### config.mk
export PLATFORM = ihp-sg13g2
export DESIGN_NAME = fifo_entrada_arbitro_flat
export DESIGN_NICKNAME = d
export VERILOG_FILES = /design/src/rtl/fifo_entrada_arbitro_pkg.sv /design/src/rtl/fifo_entrada_arbitro_if.sv /design/src/rtl/fifo_entrada_arbitro_memoria_dp.sv /design/src/rtl/fifo_entrada_arbitro.sv /design/src/flat_wrapper.sv
export SDC_FILE = /design/constraint.sdc
export NUM_CORES = 1
export LEC_CHECK = 0
export ABC_AREA = 1
export BUFFER_PORTS_ARGS = -buffer_cell sg13g2_buf_2
export CAP_MARGIN = 20
export CORE_UTILIZATION = 40
export CTS_BUF_LIST = sg13g2_buf_8
export DETAILED_ROUTE_END_ITERATION = 7
export PLACE_DENSITY_LB_ADDON = 0.08
export RECOVER_POWER = 50
export SLEW_MARGIN = 20
export SYNTH_ARGS = -nofsm -noshare
export SYNTH_HDL_FRONTEND = slang
export SYNTH_HIERARCHICAL = 1
export SYNTH_SLANG_ARGS = --single-unit
### constraint.sdc
create_clock -name clk -period 1.5 [get_ports clk]
set_input_delay 0 -clock clk [delete_from_list [all_inputs] [get_ports clk]]
set_output_delay 0 -clock clk [all_outputs]
set_load 0.02 [all_outputs]
### src/rtl/fifo_entrada_arbitro_pkg.sv
// Shared definitions for the lane input FIFO: field widths, depth,
// occupancy thresholds and the stored entry layout.
package fifo_entrada_arbitro_pkg;

    localparam int DATA_W    = 8;
    localparam int DEST_W    = 4;
    localparam int ENTRY_W   = DATA_W + DEST_W;
    localparam int DEPTH     = 8;
    localparam int ADDR_W    = 3;
    localparam int CNT_W     = ADDR_W + 1;
    localparam int AF_THRESH = 6;
    localparam int AE_THRESH = 2;

    // One stored transaction: destination tag above payload.
    typedef struct packed {
        logic [DEST_W-1:0] dest;
        logic [DATA_W-1:0] data;
    } entry_t;

    function automatic entry_t pack_entry(input logic [DEST_W-1:0] dest,
                                          input logic [DATA_W-1:0] data);
        entry_t e;
        e.dest = dest;
        e.data = data;
        return e;
    endfunction

endpackage

### src/rtl/fifo_entrada_arbitro_if.sv
// Producer/arbiter-facing bus of the lane FIFO.
// Handshake: push is honoured on a posedge when the FIFO is not full (or a pop
// completes in the same cycle); pop is honoured when the FIFO is not empty, and
// its entry appears on data_out/dest_out with valid_out=1 one cycle later.
interface fifo_entrada_arbitro_if;
    import fifo_entrada_arbitro_pkg::*;

    logic                push;
    logic [DATA_W-1:0]   data_in;
    logic [DEST_W-1:0]   dest_in;
    logic                pop;
    logic [DATA_W-1:0]   data_out;
    logic [DEST_W-1:0]   dest_out;
    logic                valid_out;
    logic                empty;
    logic                full;
    logic                almost_empty;
    logic                almost_full;
    logic [CNT_W-1:0]    count;
    logic                error;

    // Upstream producer plus arbiter side.
    modport master (
        output push, data_in, dest_in, pop,
        input  data_out, dest_out, valid_out, empty, full,
               almost_empty, almost_full, count, error
    );

    // FIFO side.
    modport slave (
        input  push, data_in, dest_in, pop,
        output data_out, dest_out, valid_out, empty, full,
               almost_empty, almost_full, count, error
    );
endinterface

### src/rtl/fifo_entrada_arbitro_memoria_dp.sv
// Simple dual-port storage: one write port, one synchronous read port.
// The read register doubles as the FIFO output and is cleared by reset;
// the array itself is never cleared.
module fifo_entrada_arbitro_memoria_dp
    import fifo_entrada_arbitro_pkg::*;
(
    input  logic              clk,
    input  logic              reset_L,
    input  logic              wr_en_i,
    input  logic [ADDR_W-1:0] wr_addr_i,
    input  entry_t            wr_data_i,
    input  logic              rd_en_i,
    input  logic [ADDR_W-1:0] rd_addr_i,
    output entry_t            rd_data_o
);

    entry_t mem_q [DEPTH];
    entry_t rd_data_q;

    // Write port: store the entry at the write address.
    always_ff @(posedge clk) begin
        if (wr_en_i) begin
            mem_q[wr_addr_i] <= wr_data_i;
        end
    end

    // Read port: capture on a completed pop, otherwise hold.
    always_ff @(posedge clk) begin
        if (!reset_L) begin
            rd_data_q <= '0;
        end else if (rd_en_i) begin
            rd_data_q <= mem_q[rd_addr_i];
        end
    end

    assign rd_data_o = rd_data_q;

endmodule

### src/rtl/fifo_entrada_arbitro.sv
// Lane input FIFO in front of the arbiter: pointers, occupancy count,
// status flags and sticky overflow/underflow error.
module fifo_entrada_arbitro
    import fifo_entrada_arbitro_pkg::*;
(
    input  logic                  clk,
    input  logic                  reset_L,
    fifo_entrada_arbitro_if.slave bus
);

    if (!(AE_THRESH < AF_THRESH && AF_THRESH <= DEPTH)) begin : g_bad_thresholds
        $error("fifo_entrada_arbitro: thresholds must satisfy AE < AF <= DEPTH");
    end

    logic [ADDR_W-1:0] wr_ptr_q, wr_ptr_d;
    logic [ADDR_W-1:0] rd_ptr_q, rd_ptr_d;
    logic [CNT_W-1:0]  count_q, count_d;
    logic              valid_q, valid_d;
    logic              error_q, error_d;
    logic              is_empty, is_full;
    logic              push_ok, pop_ok, overflow, underflow;
    entry_t            rd_entry;

    // Flags come only from the registered count.
    assign is_empty = (count_q == '0);
    assign is_full  = (count_q == CNT_W'(DEPTH));

    // Accept/reject decisions and next-state values, all on pre-edge count.
    always_comb begin
        push_ok   = 1'b0;
        pop_ok    = 1'b0;
        overflow  = 1'b0;
        underflow = 1'b0;
        wr_ptr_d  = wr_ptr_q;
        rd_ptr_d  = rd_ptr_q;
        count_d   = count_q;
        valid_d   = 1'b0;
        error_d   = error_q;

        // A pop frees a slot this cycle, so a push into a full FIFO still fits.
        pop_ok    = bus.pop && !is_empty;
        push_ok   = bus.push && (!is_full || bus.pop);
        overflow  = bus.push && is_full && !bus.pop;
        underflow = bus.pop && is_empty;

        if (push_ok) begin
            wr_ptr_d = wr_ptr_q + ADDR_W'(1);
        end
        if (pop_ok) begin
            rd_ptr_d = rd_ptr_q + ADDR_W'(1);
        end
        if (push_ok && !pop_ok) begin
            count_d = count_q + CNT_W'(1);
        end else if (pop_ok && !push_ok) begin
            count_d = count_q - CNT_W'(1);
        end
        valid_d = pop_ok;
        error_d = error_q | overflow | underflow;
    end

    // State registers; reset discards every queued entry.
    always_ff @(posedge clk) begin
        if (!reset_L) begin
            wr_ptr_q <= '0;
            rd_ptr_q <= '0;
            count_q  <= '0;
            valid_q  <= 1'b0;
            error_q  <= 1'b0;
        end else begin
            wr_ptr_q <= wr_ptr_d;
            rd_ptr_q <= rd_ptr_d;
            count_q  <= count_d;
            valid_q  <= valid_d;
            error_q  <= error_d;
        end
    end

    fifo_entrada_arbitro_memoria_dp u_mem (
        .clk       (clk),
        .reset_L   (reset_L),
        .wr_en_i   (push_ok && reset_L),
        .wr_addr_i (wr_ptr_q),
        .wr_data_i (pack_entry(bus.dest_in, bus.data_in)),
        .rd_en_i   (pop_ok && reset_L),
        .rd_addr_i (rd_ptr_q),
        .rd_data_o (rd_entry)
    );

    assign bus.data_out     = rd_entry.data;
    assign bus.dest_out     = rd_entry.dest;
    assign bus.valid_out    = valid_q;
    assign bus.empty        = is_empty;
    assign bus.full         = is_full;
    assign bus.almost_empty = (count_q <= CNT_W'(AE_THRESH));
    assign bus.almost_full  = (count_q >= CNT_W'(AF_THRESH));
    assign bus.count        = count_q;
    assign bus.error        = error_q;

endmodule

### src/flat_wrapper.sv
// flat-port wrapper written by rule: the top's interface ports become plain ports
module fifo_entrada_arbitro_flat import fifo_entrada_arbitro_pkg::*;
  (clk, reset_L, bus_push, bus_data_in, bus_dest_in, bus_pop, bus_data_out, bus_dest_out, bus_valid_out, bus_empty, bus_full, bus_almost_empty, bus_almost_full, bus_count, bus_error);
  fifo_entrada_arbitro_if bus_i ();
  input  logic clk;
  input  logic reset_L;
  input wire logic [$bits(bus_i.push)-1:0] bus_push;
  input wire logic [$bits(bus_i.data_in)-1:0] bus_data_in;
  input wire logic [$bits(bus_i.dest_in)-1:0] bus_dest_in;
  input wire logic [$bits(bus_i.pop)-1:0] bus_pop;
  output wire logic [$bits(bus_i.data_out)-1:0] bus_data_out;
  output wire logic [$bits(bus_i.dest_out)-1:0] bus_dest_out;
  output wire logic [$bits(bus_i.valid_out)-1:0] bus_valid_out;
  output wire logic [$bits(bus_i.empty)-1:0] bus_empty;
  output wire logic [$bits(bus_i.full)-1:0] bus_full;
  output wire logic [$bits(bus_i.almost_empty)-1:0] bus_almost_empty;
  output wire logic [$bits(bus_i.almost_full)-1:0] bus_almost_full;
  output wire logic [$bits(bus_i.count)-1:0] bus_count;
  output wire logic [$bits(bus_i.error)-1:0] bus_error;
  assign bus_i.push = bus_push;
  assign bus_i.data_in = bus_data_in;
  assign bus_i.dest_in = bus_dest_in;
  assign bus_i.pop = bus_pop;
  assign bus_data_out = bus_i.data_out;
  assign bus_dest_out = bus_i.dest_out;
  assign bus_valid_out = bus_i.valid_out;
  assign bus_empty = bus_i.empty;
  assign bus_full = bus_i.full;
  assign bus_almost_empty = bus_i.almost_empty;
  assign bus_almost_full = bus_i.almost_full;
  assign bus_count = bus_i.count;
  assign bus_error = bus_i.error;
  fifo_entrada_arbitro u_core (.clk(clk), .reset_L(reset_L), .bus(bus_i));
endmodule
# Word level (Yosys, flattened, before mapping)

Memory sizes are Yosys's and may differ from the RTL's. A register that Yosys moved wholly into a read port is not among the register bits.
Index checks and enable logic that the tools add are counted.
Widths: inputs -> output; s select.

Add/subtract/negate cells: 4
Multiply operators: 0
Divide/modulo/power cells: 0
$lt $le $gt $ge: 2
Eq/ne operators: 1
Shift-type cells: 0
Muxes and demuxes: 4
Bitwise logic cells: 2
Reductions and logical operators: 18

Operator list:

| cell                | count |
|---|---|
| $logic_and 1x1->1   | 9 |
| $mux 4              | 2 |
| $add 3x1->3 const B | 2 |
| $logic_not 1->1     | 6 |
| $add 4x1->4 const B | 1 |
| $eq 4x4->1 const B  | 1 |
| $ge 4x3->1 const B  | 1 |
| $le 4x2->1 const B  | 1 |
| $logic_not 4->1     | 1 |
| $sub 4x1->4 const B | 1 |
| $mux 1              | 2 |
| $or 1x1->1          | 2 |
| $reduce_bool 2->1   | 1 |
| $logic_or 1x1->1    | 1 |

Flip-flop bits (word level): 12
Latch bits: 0
Bits in writable memories: 96
Bits in read-only memories: 0
Input port bits: 16
Output and inout port bits: 22
Memories kept: 1

Memory list:

| name               | depth | bits a word | read ports | clocked after Yosys merged registers in | write ports | line                                  | source |
|---|---|---|---|---|---|---|---|
| u_core.u_mem.mem_q | 8     | 12          | 1          | 1                                       | 1           | fifo_entrada_arbitro_memoria_dp.sv:17 | `entry_t mem_q [DEPTH];` |

# Depth between registers and ports, before layout

Gate-level depths: netlist of run 1.

Depth in word-level cells: 8
Mapped depth: 13
Mapped depth without buffers: 13

# Modules after synthesis

Netlist of run 1, hierarchy kept.

By module, submodules not included:

| module                          | instances | cells an instance | area an instance (µm²) | seq. area each (µm²) |
|---|---|---|---|---|
| fifo_entrada_arbitro_memoria_dp | 1         | 647               | 9859.4                 | 5290.8 |
| fifo_entrada_arbitro            | 1         | 89                | 1241.0                 | 587.9 |

# Worst setup path before layout of run 1

No wires, ideal clock.

Kind: register to register
Start point: register u_core.count_q[0] (netlist: u_core/bus.count[0])
End point: memory u_core/u_mem/mem_q[6][10] in the netlist's numbering
Setup time: 0.127 ns
Arrival time: 1.056 ns
Required time: 1.373 ns
Setup slack: 0.317 ns
Stages on the path, launching flop included: 10
Buffers on the path: 2
Period minus slack after synthesis: 1.183 ns
Cell sequence: dfrbpq_1 > nor2_2 > nand3_1 > nand2_2 > nor2_1 > nor2b_2 > nand2b_1 > buf_4 > buf_8 > o21ai_1

Word-level cells in the longest chain between the ends: 7

RTL lines:

| element                      | line                                  | source |
|---|---|---|
| from (decl)                  | fifo_entrada_arbitro.sv:17            | `logic [CNT_W-1:0] count_q, count_d;` |
| from (signal assigned)       | fifo_entrada_arbitro.sv:72            | `count_q <= count_d;` |
| $eq 4x4->1                   | fifo_entrada_arbitro.sv:26            | `assign is_full = (count_q == CNT_W'(DEPTH));` |
| $logic_not 1->1              | fifo_entrada_arbitro.sv:42            | `push_ok = bus.push && (!is_full \|\| bus.pop);` |
| $logic_or 1x1->1             | fifo_entrada_arbitro.sv:42            |  |
| $logic_and 1x1->1            | fifo_entrada_arbitro.sv:42            |  |
| $logic_and 1x1->1            | fifo_entrada_arbitro.sv:81            | `.wr_en_i (push_ok && reset_L),` |
| $mux 1                       | fifo_entrada_arbitro_memoria_dp.sv:22 | `if (wr_en_i) begin` |
| $mux 1 (not written as such) | fifo_entrada_arbitro_memoria_dp.sv:23 | `mem_q[wr_addr_i] <= wr_data_i;` |
| to (decl)                    | fifo_entrada_arbitro_memoria_dp.sv:17 |  |

No other way between the ends.

# Worst setup path after layout of run 1

Start point: register u_core.count_q[3] (netlist: u_core/bus.count[3])
End point: memory u_core/u_mem/mem_q[4][7] in the netlist's numbering

The elaborated chain is that of the path after synthesis.

==> impl_metrics.csv, run 1 <==
group,metric,value,unit
grt,use_metal3,12.01,%
timing,clock_skew,5.980,ps
timing,setup-violations-final,0,
timing,clock.fmax,0.7306,GHz
worst_setup_path,cp_max_fo,8,
place,gp_congestion,0.4355,
final_layout,drive_gt1_share,9.319,%
floorplanning,io_pins,38,
grt,grt.total_usage,7.370,%
drt,postRouteAntennaNets,0,
yosys,syn_inst,736,
drt,wl,21590,um
drt,post-route-drc-count,0,
timing,tightest_slew,261.1,ps
final_layout,syn_to_final_growth,22.70,%
worst_setup_path,critPathLaunch,"u_core/bus.count[3]",
final_layout,nNetsFinal,1008,
drt,drtIter0Drc,219,
yosys,yosysUniqueCellTypes,25,
yosys,synth_warnings,5,
yosys,ys_seq_elements,120,
pwr,powerDensity,724.0,nW/um2
grt,metal4_usage,0.2096,%
worst_hold_path,worst_hold_path_type,"in -> reg",
timing,tns,0,ps
timing,rsz0062_at_grt,"no",
timing,drv_slew,0,
final_layout,n_fill_cell,1653,
timing,drv_fanout,1,
floorplanning,coreArea,26990,um2
drt,avgViaCountPerCell,5.252,
place,dp_hpwl,16230,um
grt,grt-ovfl-total,0,
timing,timing.hold.ws,57.32,ps
worst_setup_path,r2r_end,"u_core/u_mem/mem_q[4][7]",
timing,post-route-period-util,91.24,%
worst_setup_path,path_depth,9,
grt,grt_pass1_vias,5231,
worst_setup_path,reg2reg_slack,130,ps
worst_setup_path,crit_family,"simple AND/OR/NAND/NOR gates",
place,port_buffers,37,
pwr,max-vdd-ir-drop,17.32,mV
worst_setup_path,critical-path-max-stage-delay,200,ps
pwr,p_leak,0.8891,uW
worst_setup_path,cp_num_buf_inv,2,
cts,cts_made_buffers,49,
floorplanning,die-area,40640,um2
worst_setup_path,r2r_cells,9,
final_layout,multi_input_area,4028,um2
final_layout,diodes,0,
final_layout,register_area,5879,um2
worst_setup_path,critical-path-slowest-cell,"dfrbpq_1",
grt,grt_start_max_net_pins,17,
cts,clockRootBuffer,"buf_8",
floorplanning,nWellTaps,0,
cts,insertion_delay,300,ps
worst_setup_path,crit_type,"reg -> reg",
cts,cts_tree,"done",
floorplanning,die_w,201.6,um
timing,min_period,1369,ps
drt,drt_first_pass_iters,4,
job,maxCapViolCount,0,
cts,clock_path_buffers,3,
worst_setup_path,critical_path.startpoint_type,"register",
outcome,status,"finished with violations",
drt,vias,5241,
worst_setup_path,crit_path_end_kind,"register",
grt,grt_antenna_before_repair,0,
yosys,synth_area,11100,um2
worst_setup_path,crit_chain,"inv_2, nor2_1, nand3_1, nand2_2, nor2_1, nor2b_2, nand2_2, buf_1, o21ai_1",
cts,clock_sinks,120,
cts,h-tree-depth,5,
floorplanning,die_y,201.6,um
worst_setup_path,cp.required,1660,ps
outcome,violations,"max-fanout violations",
floorplanning,rows,43,
drt,wl_per_cell,21.64,um
floorplanning,initial_core_util,41.12,%
yosys,synth_seq_area_share,52.96,%
yosys,synth_area_per_cell,15.08,um2
worst_setup_path,crit_end,"u_core/u_mem/mem_q[4][7]",
worst_setup_path,reg2reg_from,"u_core/bus.count[3]",
cts,clkTransAtPathRegs,20,ps
timing,max-slew-margin-rel,89.59,%
grt,metal2_usage,17.86,%
worst_setup_path,cp_data_arrival_time,1530,ps
grt,grt_busiest_layer,"Metal2",
timing,finalHoldViolCount,0,
grt,grt_pass1_wl,33700,um
[metal layers]
metal | vias up | wire length (um)
Metal1 | 2831 | -
Metal2 | 2309 | 11180
Metal3 | 97 | 9620
Metal4 | 4 | 785
Metal5 | - | 7
[sequential cells by signal, summed over array words and instances, names as in the netlist]
| name | count |
|---|---|
| u_core/bus.error | 1 |
| u_core/bus.count | 4 |
| u_core/u_mem/mem_q | 96 |
| u_core/u_mem/rd_data_o | 12 |
| u_core/bus.valid_out | 1 |
| u_core/wr_ptr_q | 3 |
| u_core/rd_ptr_q | 3 |
[what timing repair did]
item,in CTS,in global routing
resized for setup,0,1
setup endpoints to repair,0,8
hold buffers,14,0
endpoints found under the hold margin,15,0
setup buffers,0,2
[worst min-delay path by stage]
stage / start / endpoint / slack, ps / cells after the start
floorplan: reset_L / u_core/bus.count[3] / 90 / 2
global placement: bus_data_in[2] / u_core/u_mem/mem_q[7][2] / 170 / 3
detailed placement: bus_dest_in[3] / u_core/u_mem/mem_q[7][11] / 180 / 3
CTS: reset_L / u_core/u_mem/rd_data_o[11] / 40 / 4
global route: reset_L / u_core/u_mem/rd_data_o[11] / 50 / 4
finish: reset_L / u_core/bus.count[2] / 60 / 4
[synthesized netlist by cell type]
cell      instances  share of area, %
inv_2             2              0.13
nand2b_1         23               1.9
nor2b_2           3              0.34
o21ai_1         113               9.2
buf_8            15               3.2
inv_4             2              0.20
nand2_1         192                13
nand3_1          50               4.1
nor2b_1          15               1.2
and2_1            1             0.082
buf_1             5              0.33
dfrbpq_1        120                53
a21oi_2           1              0.13
buf_4            15               2.0
nand2_2          13               1.3
tiehi             2              0.13
inv_1            91               4.5
xnor2_1           2              0.26
a221oi_1          1              0.13
nand4_1           2              0.20
nor3_1            5              0.41
nor2_1           25               1.6
a21oi_1          29               2.4
nor2_2            6              0.59
buf_2             3              0.25
[cells by family (layout without fill, tap and decap cells)]
group / count (synthesis) / count (layout) / synth area share, %
DFF: 120 / 120 / 52.96
AOI/OAI and AO/OA: 144 / 144 / 11.87
buffers and inverters: 133 / 277 / 10.51
xor gates and xnor gates: 2 / 2 / 0.2615
other: 2 / 120 / 0.1308
and+or+nand+nor: 335 / 335 / 24.27
[cells in the final DEF, fill, tap and decap left out, drive strengths merged]
| cell type | n |
|---|---|
| a221oi | 1 |
| and2 | 1 |
| dfrbpq | 120 |
| tiehi | 120 |
| buf | 160 |
| nand2 | 205 |
| nand4 | 2 |
| inv | 103 |
| nor2b | 18 |
| a21oi | 30 |
| nand2b | 23 |
| nor3 | 5 |
| dlygate4sd3 | 14 |
| xnor2 | 2 |
| o21ai | 113 |
| nand3 | 50 |
| nor2 | 31 |
[power breakdown]
group	total (uW)	switching, uW	internal [uW]
logic	1240	756	482
clock network	3500	1100	2400
registers	5120	171	4950
total	9860	2030	7830
[area by class of cell]
| cell class | instances | share of cell area (%) |
|---|---|---|
| Sequential cell | 120 | 43.16 |
| Multi-Input combinational cell | 481 | 29.57 |
| Clock buffer | 49 | 8.485 |
| Timing Repair Buffer | 125 | 8.219 |
| Tie cell | 120 | 6.394 |
| Inverter | 95 | 3.850 |
| Clock inverter | 8 | 0.3197 |
[through the flow]
step / area, um2 / setup slack [ps] / cells / total power, uW / util (%)
after floorplan: 11960 / 316.9 / 854 / 6031 / -
after global placement: 12230 / 154.0 / 925 / 6385 / 45.30
after detailed placement: 12230 / 90.69 / 925 / 6413 / 45.30
after CTS: 13660 / 94.00 / 996 / 9965 / 50.58
after global routing: 13620 / 9.166 / 998 / 10290 / 50.46
final: 13620 / 131.3 / 998 / 9862 / 50.46
[worst register-to-register path: stages, from the launching register on]
cell,delay (ps)
dfrbpq_1,200
inv_2,50
nor2_1,40
nand3_1,80
nand2_2,80
nor2_1,100
nor2b_2,200
nand2_2,170
buf_1,190
o21ai_1,120
Power figures use the tool's default switching activity.
==> inputs of run 2 (changes only) <==
REMOVE_ABC_BUFFERS = 1   (was default)
==> impl_metrics.csv, run 2 (synthesis results as in run 1) <==
group,metric,value,unit
cts,clkTransAtPathRegs,20,ps
timing,post-route-period-util,92.17,%
timing,rsz0062_at_grt,"no",
floorplanning,coreArea,26990,um2
grt,grt_pass1_vias,5238,
worst_setup_path,cp_data_arrival_time,1550,ps
timing,tns,0,ps
worst_setup_path,r2r_cells,9,
timing,min_period,1382,ps
final_layout,drive_gt1_share,10.30,%
drt,avgViaCountPerCell,5.166,
drt,drtIter0Drc,208,
timing,tightest_slew,261.2,ps
cts,postCtsSetupBuffers,0,
timing,setup-violations-final,0,
final_layout,nNetsFinal,1000,
grt,grt_antenna_before_repair,0,
pwr,max-vdd-ir-drop,9.453,mV
worst_setup_path,crit_chain,"nor2_2, nand3_1, nand2_2, nor2_1, nor2b_2, nand2b_1, buf_1, buf_4, o21ai_1",
timing,finalHoldViolCount,0,
final_layout,top_register,"u_core/u_mem/mem_q",
worst_hold_path,worst_hold_path_type,"in -> reg",
cts,clock_path_buffers,3,
timing,drv_fanout,1,
worst_setup_path,critical_path.startpoint_type,"register",
place,placed_area,12190,um2
worst_setup_path,crit_end,"u_core/u_mem/mem_q[6][8]",
floorplanning,die-area,40640,um2
pwr,p_leak,0.8937,uW
outcome,violations,"max-fanout violations",
cts,cts_tree,"done",
floorplanning,rows,43,
worst_setup_path,cp_num_buf_inv,2,
drt,post-route-drc-count,0,
final_layout,design_area,13590,um2
worst_setup_path,r2r_end,"u_core/u_mem/mem_q[6][8]",
worst_setup_path,path_depth,9,
final_layout,layout_commonest_cell,"nand2_1",
worst_setup_path,crit_type,"reg -> reg",
final_layout,largest_reg_flops,96,
timing,clock_skew,4.596,ps
worst_setup_path,critical-path-max-stage-delay,260,ps
grt,grt_pass1_wl,32900,um
grt,grt.total_usage,7.178,%
worst_setup_path,critical-path-slowest-cell,"dfrbpq_1",
worst_setup_path,reg2reg_from,"u_core/bus.count[2]",
final_layout,final_cell_mix,"nand2_1, dfrbpq_1, tiehi",
job,maxCapViolCount,0,
worst_setup_path,reg2reg_slack,120,ps
outcome,status,"finished with violations",
timing,clock.fmax,0.7233,GHz
floorplanning,die_w,201.6,um
worst_setup_path,cp.required,1670,ps
drt,postRouteAntennaNets,0,
worst_setup_path,crit_family,"simple AND/OR/NAND/NOR gates",
cts,h-tree-depth,5,
floorplanning,io_pins,38,
cts,clock_sinks,120,
floorplanning,initial_core_util,41.12,%
floorplanning,die_y,201.6,um
drt,vias,5114,
place,gp_congestion,0.4590,
timing,drv_slew,0,
place,dp_hpwl,15710,um
worst_setup_path,critPathLaunch,"u_core/bus.count[2]",
final_layout,diodes,0,
drt,wl,20830,um
drt,drt_first_pass_iters,4,
drt,wl_per_cell,21.04,um
cts,clockRootBuffer,"buf_8",
grt,grt-ovfl-total,0,
grt,grt_start_max_net_pins,17,
cts,cts_made_buffers,49,
cts,insertion_delay,300,ps
worst_setup_path,crit_path_end_kind,"register",
final_layout,syn_to_final_growth,22.41,%
timing,max-slew-margin-rel,89.58,%
pwr,powerDensity,723.7,nW/um2
worst_setup_path,cp_max_fo,8,
floorplanning,nWellTaps,0,
place,port_buffers,37,
## run 2: power breakdown
part / switching [uW] / internal (uW) / total [uW]
clock: 1100 / 2400 / 3500
combinational: 725 / 485 / 1210
sequential: 174 / 4950 / 5130
total: 2000 / 7840 / 9830
## run 2: stage by stage
step | total power [uW] | setup WS (ps) | utilization (%) | hold WS [ps] | cells
6_report | 9833 | 117.5 | 50.34 | 248.4 | 990
5_1_grt | 10260 | 2.193 | 50.34 | 229.7 | 990
4_1_cts | 9930 | 96.10 | 50.51 | 231.3 | 990
3_5_place_dp | 6381 | 107.2 | 45.16 | 179.5 | 918
3_3_place_gp | 6361 | 163.7 | 45.16 | 172.2 | 918
2_1_floorplan | 5959 | 34.11 | - | 85.80 | 816
## run 2: routing by layer
metal	up-vias	track usage (%)	wire length (um)	share of wire (%)
Metal4	0	0.04412	507	2.4
Metal1	2804	-	-	-
Metal2	2251	16.32	10290	49
Metal3	59	12.65	10030	48
Metal5	-	0	0	0
## run 2: what timing repair did
action                                  CTS  global route
endpoints found under the hold margin    20             0
endpoints found under the setup margin    0             7
resized for setup                         0             2
hold buffers                             15             0
## run 2: worst reg2reg max path: cells and delay by family (launching register included)
kind / cells / stage delay, ps
flops: 1 / 260
compound gates: 1 / 90
simple gates: 6 / 610
buf+inv: 2 / 300
## run 2: layout make-up
class	instances	area, um2
clock inverter	8	43.55
timing repair buffer	117	1078
fill	1650	13410
inverter	95	531.6
clock buffer	49	1156
tie	120	870.9
sequential	120	5879
multi-input combinational	481	4030
## run 2: worst min path at each step
stage,start,to,depth (start not counted)
after floorplan,reset_L,u_core/bus.count[3],2
after global placement,bus_data_in[4],u_core/u_mem/mem_q[7][4],3
after CTS,bus_dest_in[2],u_core/u_mem/mem_q[7][10],4
final,bus_dest_in[2],u_core/u_mem/mem_q[7][10],4
after global routing,bus_dest_in[3],u_core/u_mem/mem_q[7][11],4
after detailed placement,bus_dest_in[2],u_core/u_mem/mem_q[7][10],3
==> inputs of run 3 (changes only) <==
ABC_CLOCK_PERIOD_IN_PS = 1500   (was default)
SETUP_SLACK_MARGIN = 0.15   (was default)
==> impl_metrics.csv, run 3 (synthesis results as in run 1) <==
group,metric,value,unit
outcome,status,"finished with violations",
outcome,violations,"max-fanout violations",
grt,grt_antenna_before_repair,0,
drt,wl,20960,um
cts,cts_tree,"done",
final_layout,n_fill_cell,1643,
final_layout,layout_commonest_cell,"nand2_1",
grt,grt_start_max_net_pins,17,
final_layout,largest_reg_flops,96,
worst_setup_path,reg2reg_from,"u_core/bus.count[0]",
place,port_buffers,37,
cts,clock_sinks,120,
timing,drv_fanout,1,
pwr,powerDensity,716.6,nW/um2
timing,clock.fmax,0.7747,GHz
timing,post-route-period-util,86.05,%
timing,tightest_slew,247.6,ps
worst_setup_path,critPathLaunch,"u_core/bus.count[0]",
drt,wl_per_cell,20.91,um
final_layout,top_register,"u_core/u_mem/mem_q",
timing,tns,0,ps
timing,max-slew-margin-rel,90.12,%
timing,rsz0062_at_grt,"no",
drt,drt-metal2-wl,10220,um
drt,drt_first_pass_iters,4,
floorplanning,io_pins,38,
floorplanning,coreArea,26990,um2
timing,setup-violations-final,0,
place,dp_hpwl,15710,um
timing,drv_slew,0,
floorplanning,rows,43,
cts,clockRootBuffer,"buf_8",
worst_setup_path,cp_data_arrival_time,1470,ps
final_layout,multi_input_area,4033,um2
grt,grt-ovfl-total,0,
floorplanning,initial_core_util,41.12,%
drt,post-route-drc-count,0,
cts,cts_made_buffers,49,
floorplanning,nWellTaps,0,
drt,dr_wl_metal4,646,um
timing,finalHoldViolCount,0,
drt,avgViaCountPerCell,5.138,
worst_setup_path,crit_type,"reg -> reg",
floorplanning,die-area,40640,um2
cts,clock_path_buffers,3,
worst_setup_path,cp.required,1670,ps
worst_setup_path,reg2reg_slack,210,ps
cts,h-tree-depth,5,
floorplanning,die_y,201.6,um
place,dp_cells,918,
place,gp_congestion,0.4590,
final_layout,final_cell_mix,"nand2_1, tiehi, dfrbpq_1",
worst_hold_path,hold_start,"bus_dest_in[2]",
drt,postRouteAntennaNets,0,
worst_setup_path,r2r_cells,10,
final_layout,diodes,0,
drt,drtIter0Drc,214,
timing,clock_skew,7.982,ps
worst_setup_path,crit_path_end_kind,"register",
timing,min_period,1291,ps
worst_hold_path,hold_path_depth,4,
grt,grt_pass1_wl,33040,um
pwr,p_leak,0.8869,uW
worst_hold_path,min_to,"u_core/u_mem/mem_q[7][10]",
pwr,power.total,9841,uW
pwr,max-vdd-ir-drop,9.453,mV
final_layout,nNetsFinal,1012,
cts,clkTransAtPathRegs,20,ps
worst_setup_path,cp_max_fo,8,
final_layout,register_area,5886,um2
job,maxCapViolCount,0,
final_layout,drive_gt1_share,11.98,%
final_layout,syn_to_final_growth,23.72,%
worst_hold_path,worst_hold_path_type,"in -> reg",
final_layout,finalNonFillerCells,1002,
drt,vias,5148,
worst_setup_path,critical_path.startpoint_type,"register",
floorplanning,die_w,201.6,um
grt,grt.total_usage,7.202,%
grt,grt_pass1_vias,5267,
worst_setup_path,r2r_end,"u_core/u_mem/mem_q[3][11]",
drt,wl_metal3,10030,um
cts,insertion_delay,300,ps
run 3: cell count changes in the layout (fill, tap and decap cells not counted):
cell	change
buf_2	+7
nor2_2	-1
buf_1	-1
dfrbpq_1	-4
nand2_1	-2
dfrbpq_2	+4
nand2_2	+2
buf_8	-1
buf_4	+7
nor2_1	+1
run 3: layout make-up:
| cell class | count | area share (%) |
|---|---|---|
| Inverter | 95 | 3.871 |
| Multi-Input combinational cell | 481 | 29.37 |
| Clock buffer | 49 | 8.416 |
| Tie cell | 120 | 6.342 |
| Sequential cell | 120 | 42.86 |
| Clock inverter | 8 | 0.3171 |
| Timing Repair Buffer | 129 | 8.825 |
run 3: timing repair:
item | in CTS | in global routing
pin swaps | 1 | 2
resized for setup | 7 | 17
endpoints found under the setup margin | 30 | 82
setup buffers | 5 | 7
hold buffers | 15 | 0
endpoints found under the hold margin | 20 | 0
run 3: how the worst max path moves through the flow:
stage	cells after the start	slack, ps	endpoint
final	10	210	u_core/u_mem/mem_q[3][11]
after global routing	13	80	u_core/bus.count[3]
after global placement	8	160	u_core/u_mem/mem_q[4][3]
after CTS	9	190	u_core/u_mem/mem_q[6][9]
after detailed placement	9	110	u_core/u_mem/mem_q[5][10]
after floorplan	6	30	u_core/u_mem/rd_data_o[10]
run 3: through the flow:
step           hold slack, ps  instance area [um2]  setup WS (ps)  util [%]
2_1_floorplan           85.80                11320          34.11         -
3_3_place_gp            172.2                12190          163.7     45.16
3_5_place_dp            179.5                12190          107.2     45.16
4_1_cts                 231.3                13710          189.8     50.77
5_1_grt                 229.7                13730          75.66     50.87
6_report                250.4                13730          209.2     50.87
run 3: layer usage:
layer   share of wire (%)  track usage [%]  vias up
Metal1                  -                -     2830
Metal2                 49            16.40     2244
Metal3                 48            12.72       70
Metal4                3.1                0        4
Metal5               0.29                0        -
run 3: critical path, cell delays in order, from the launching register on:
cell	delay, ps
dfrbpq_2	210
nor2_1	130
nand3_1	170
nand2_2	80
nor2_2	50
nand2_2	50
inv_2	40
nand2_1	130
buf_2	180
nand2_1	90
o21ai_1	40
run 3: report_power, final:
part	switching (uW)	internal (uW)	total, uW
clock network	1090	2400	3490
registers	170	4960	5130
logic	730	492	1220
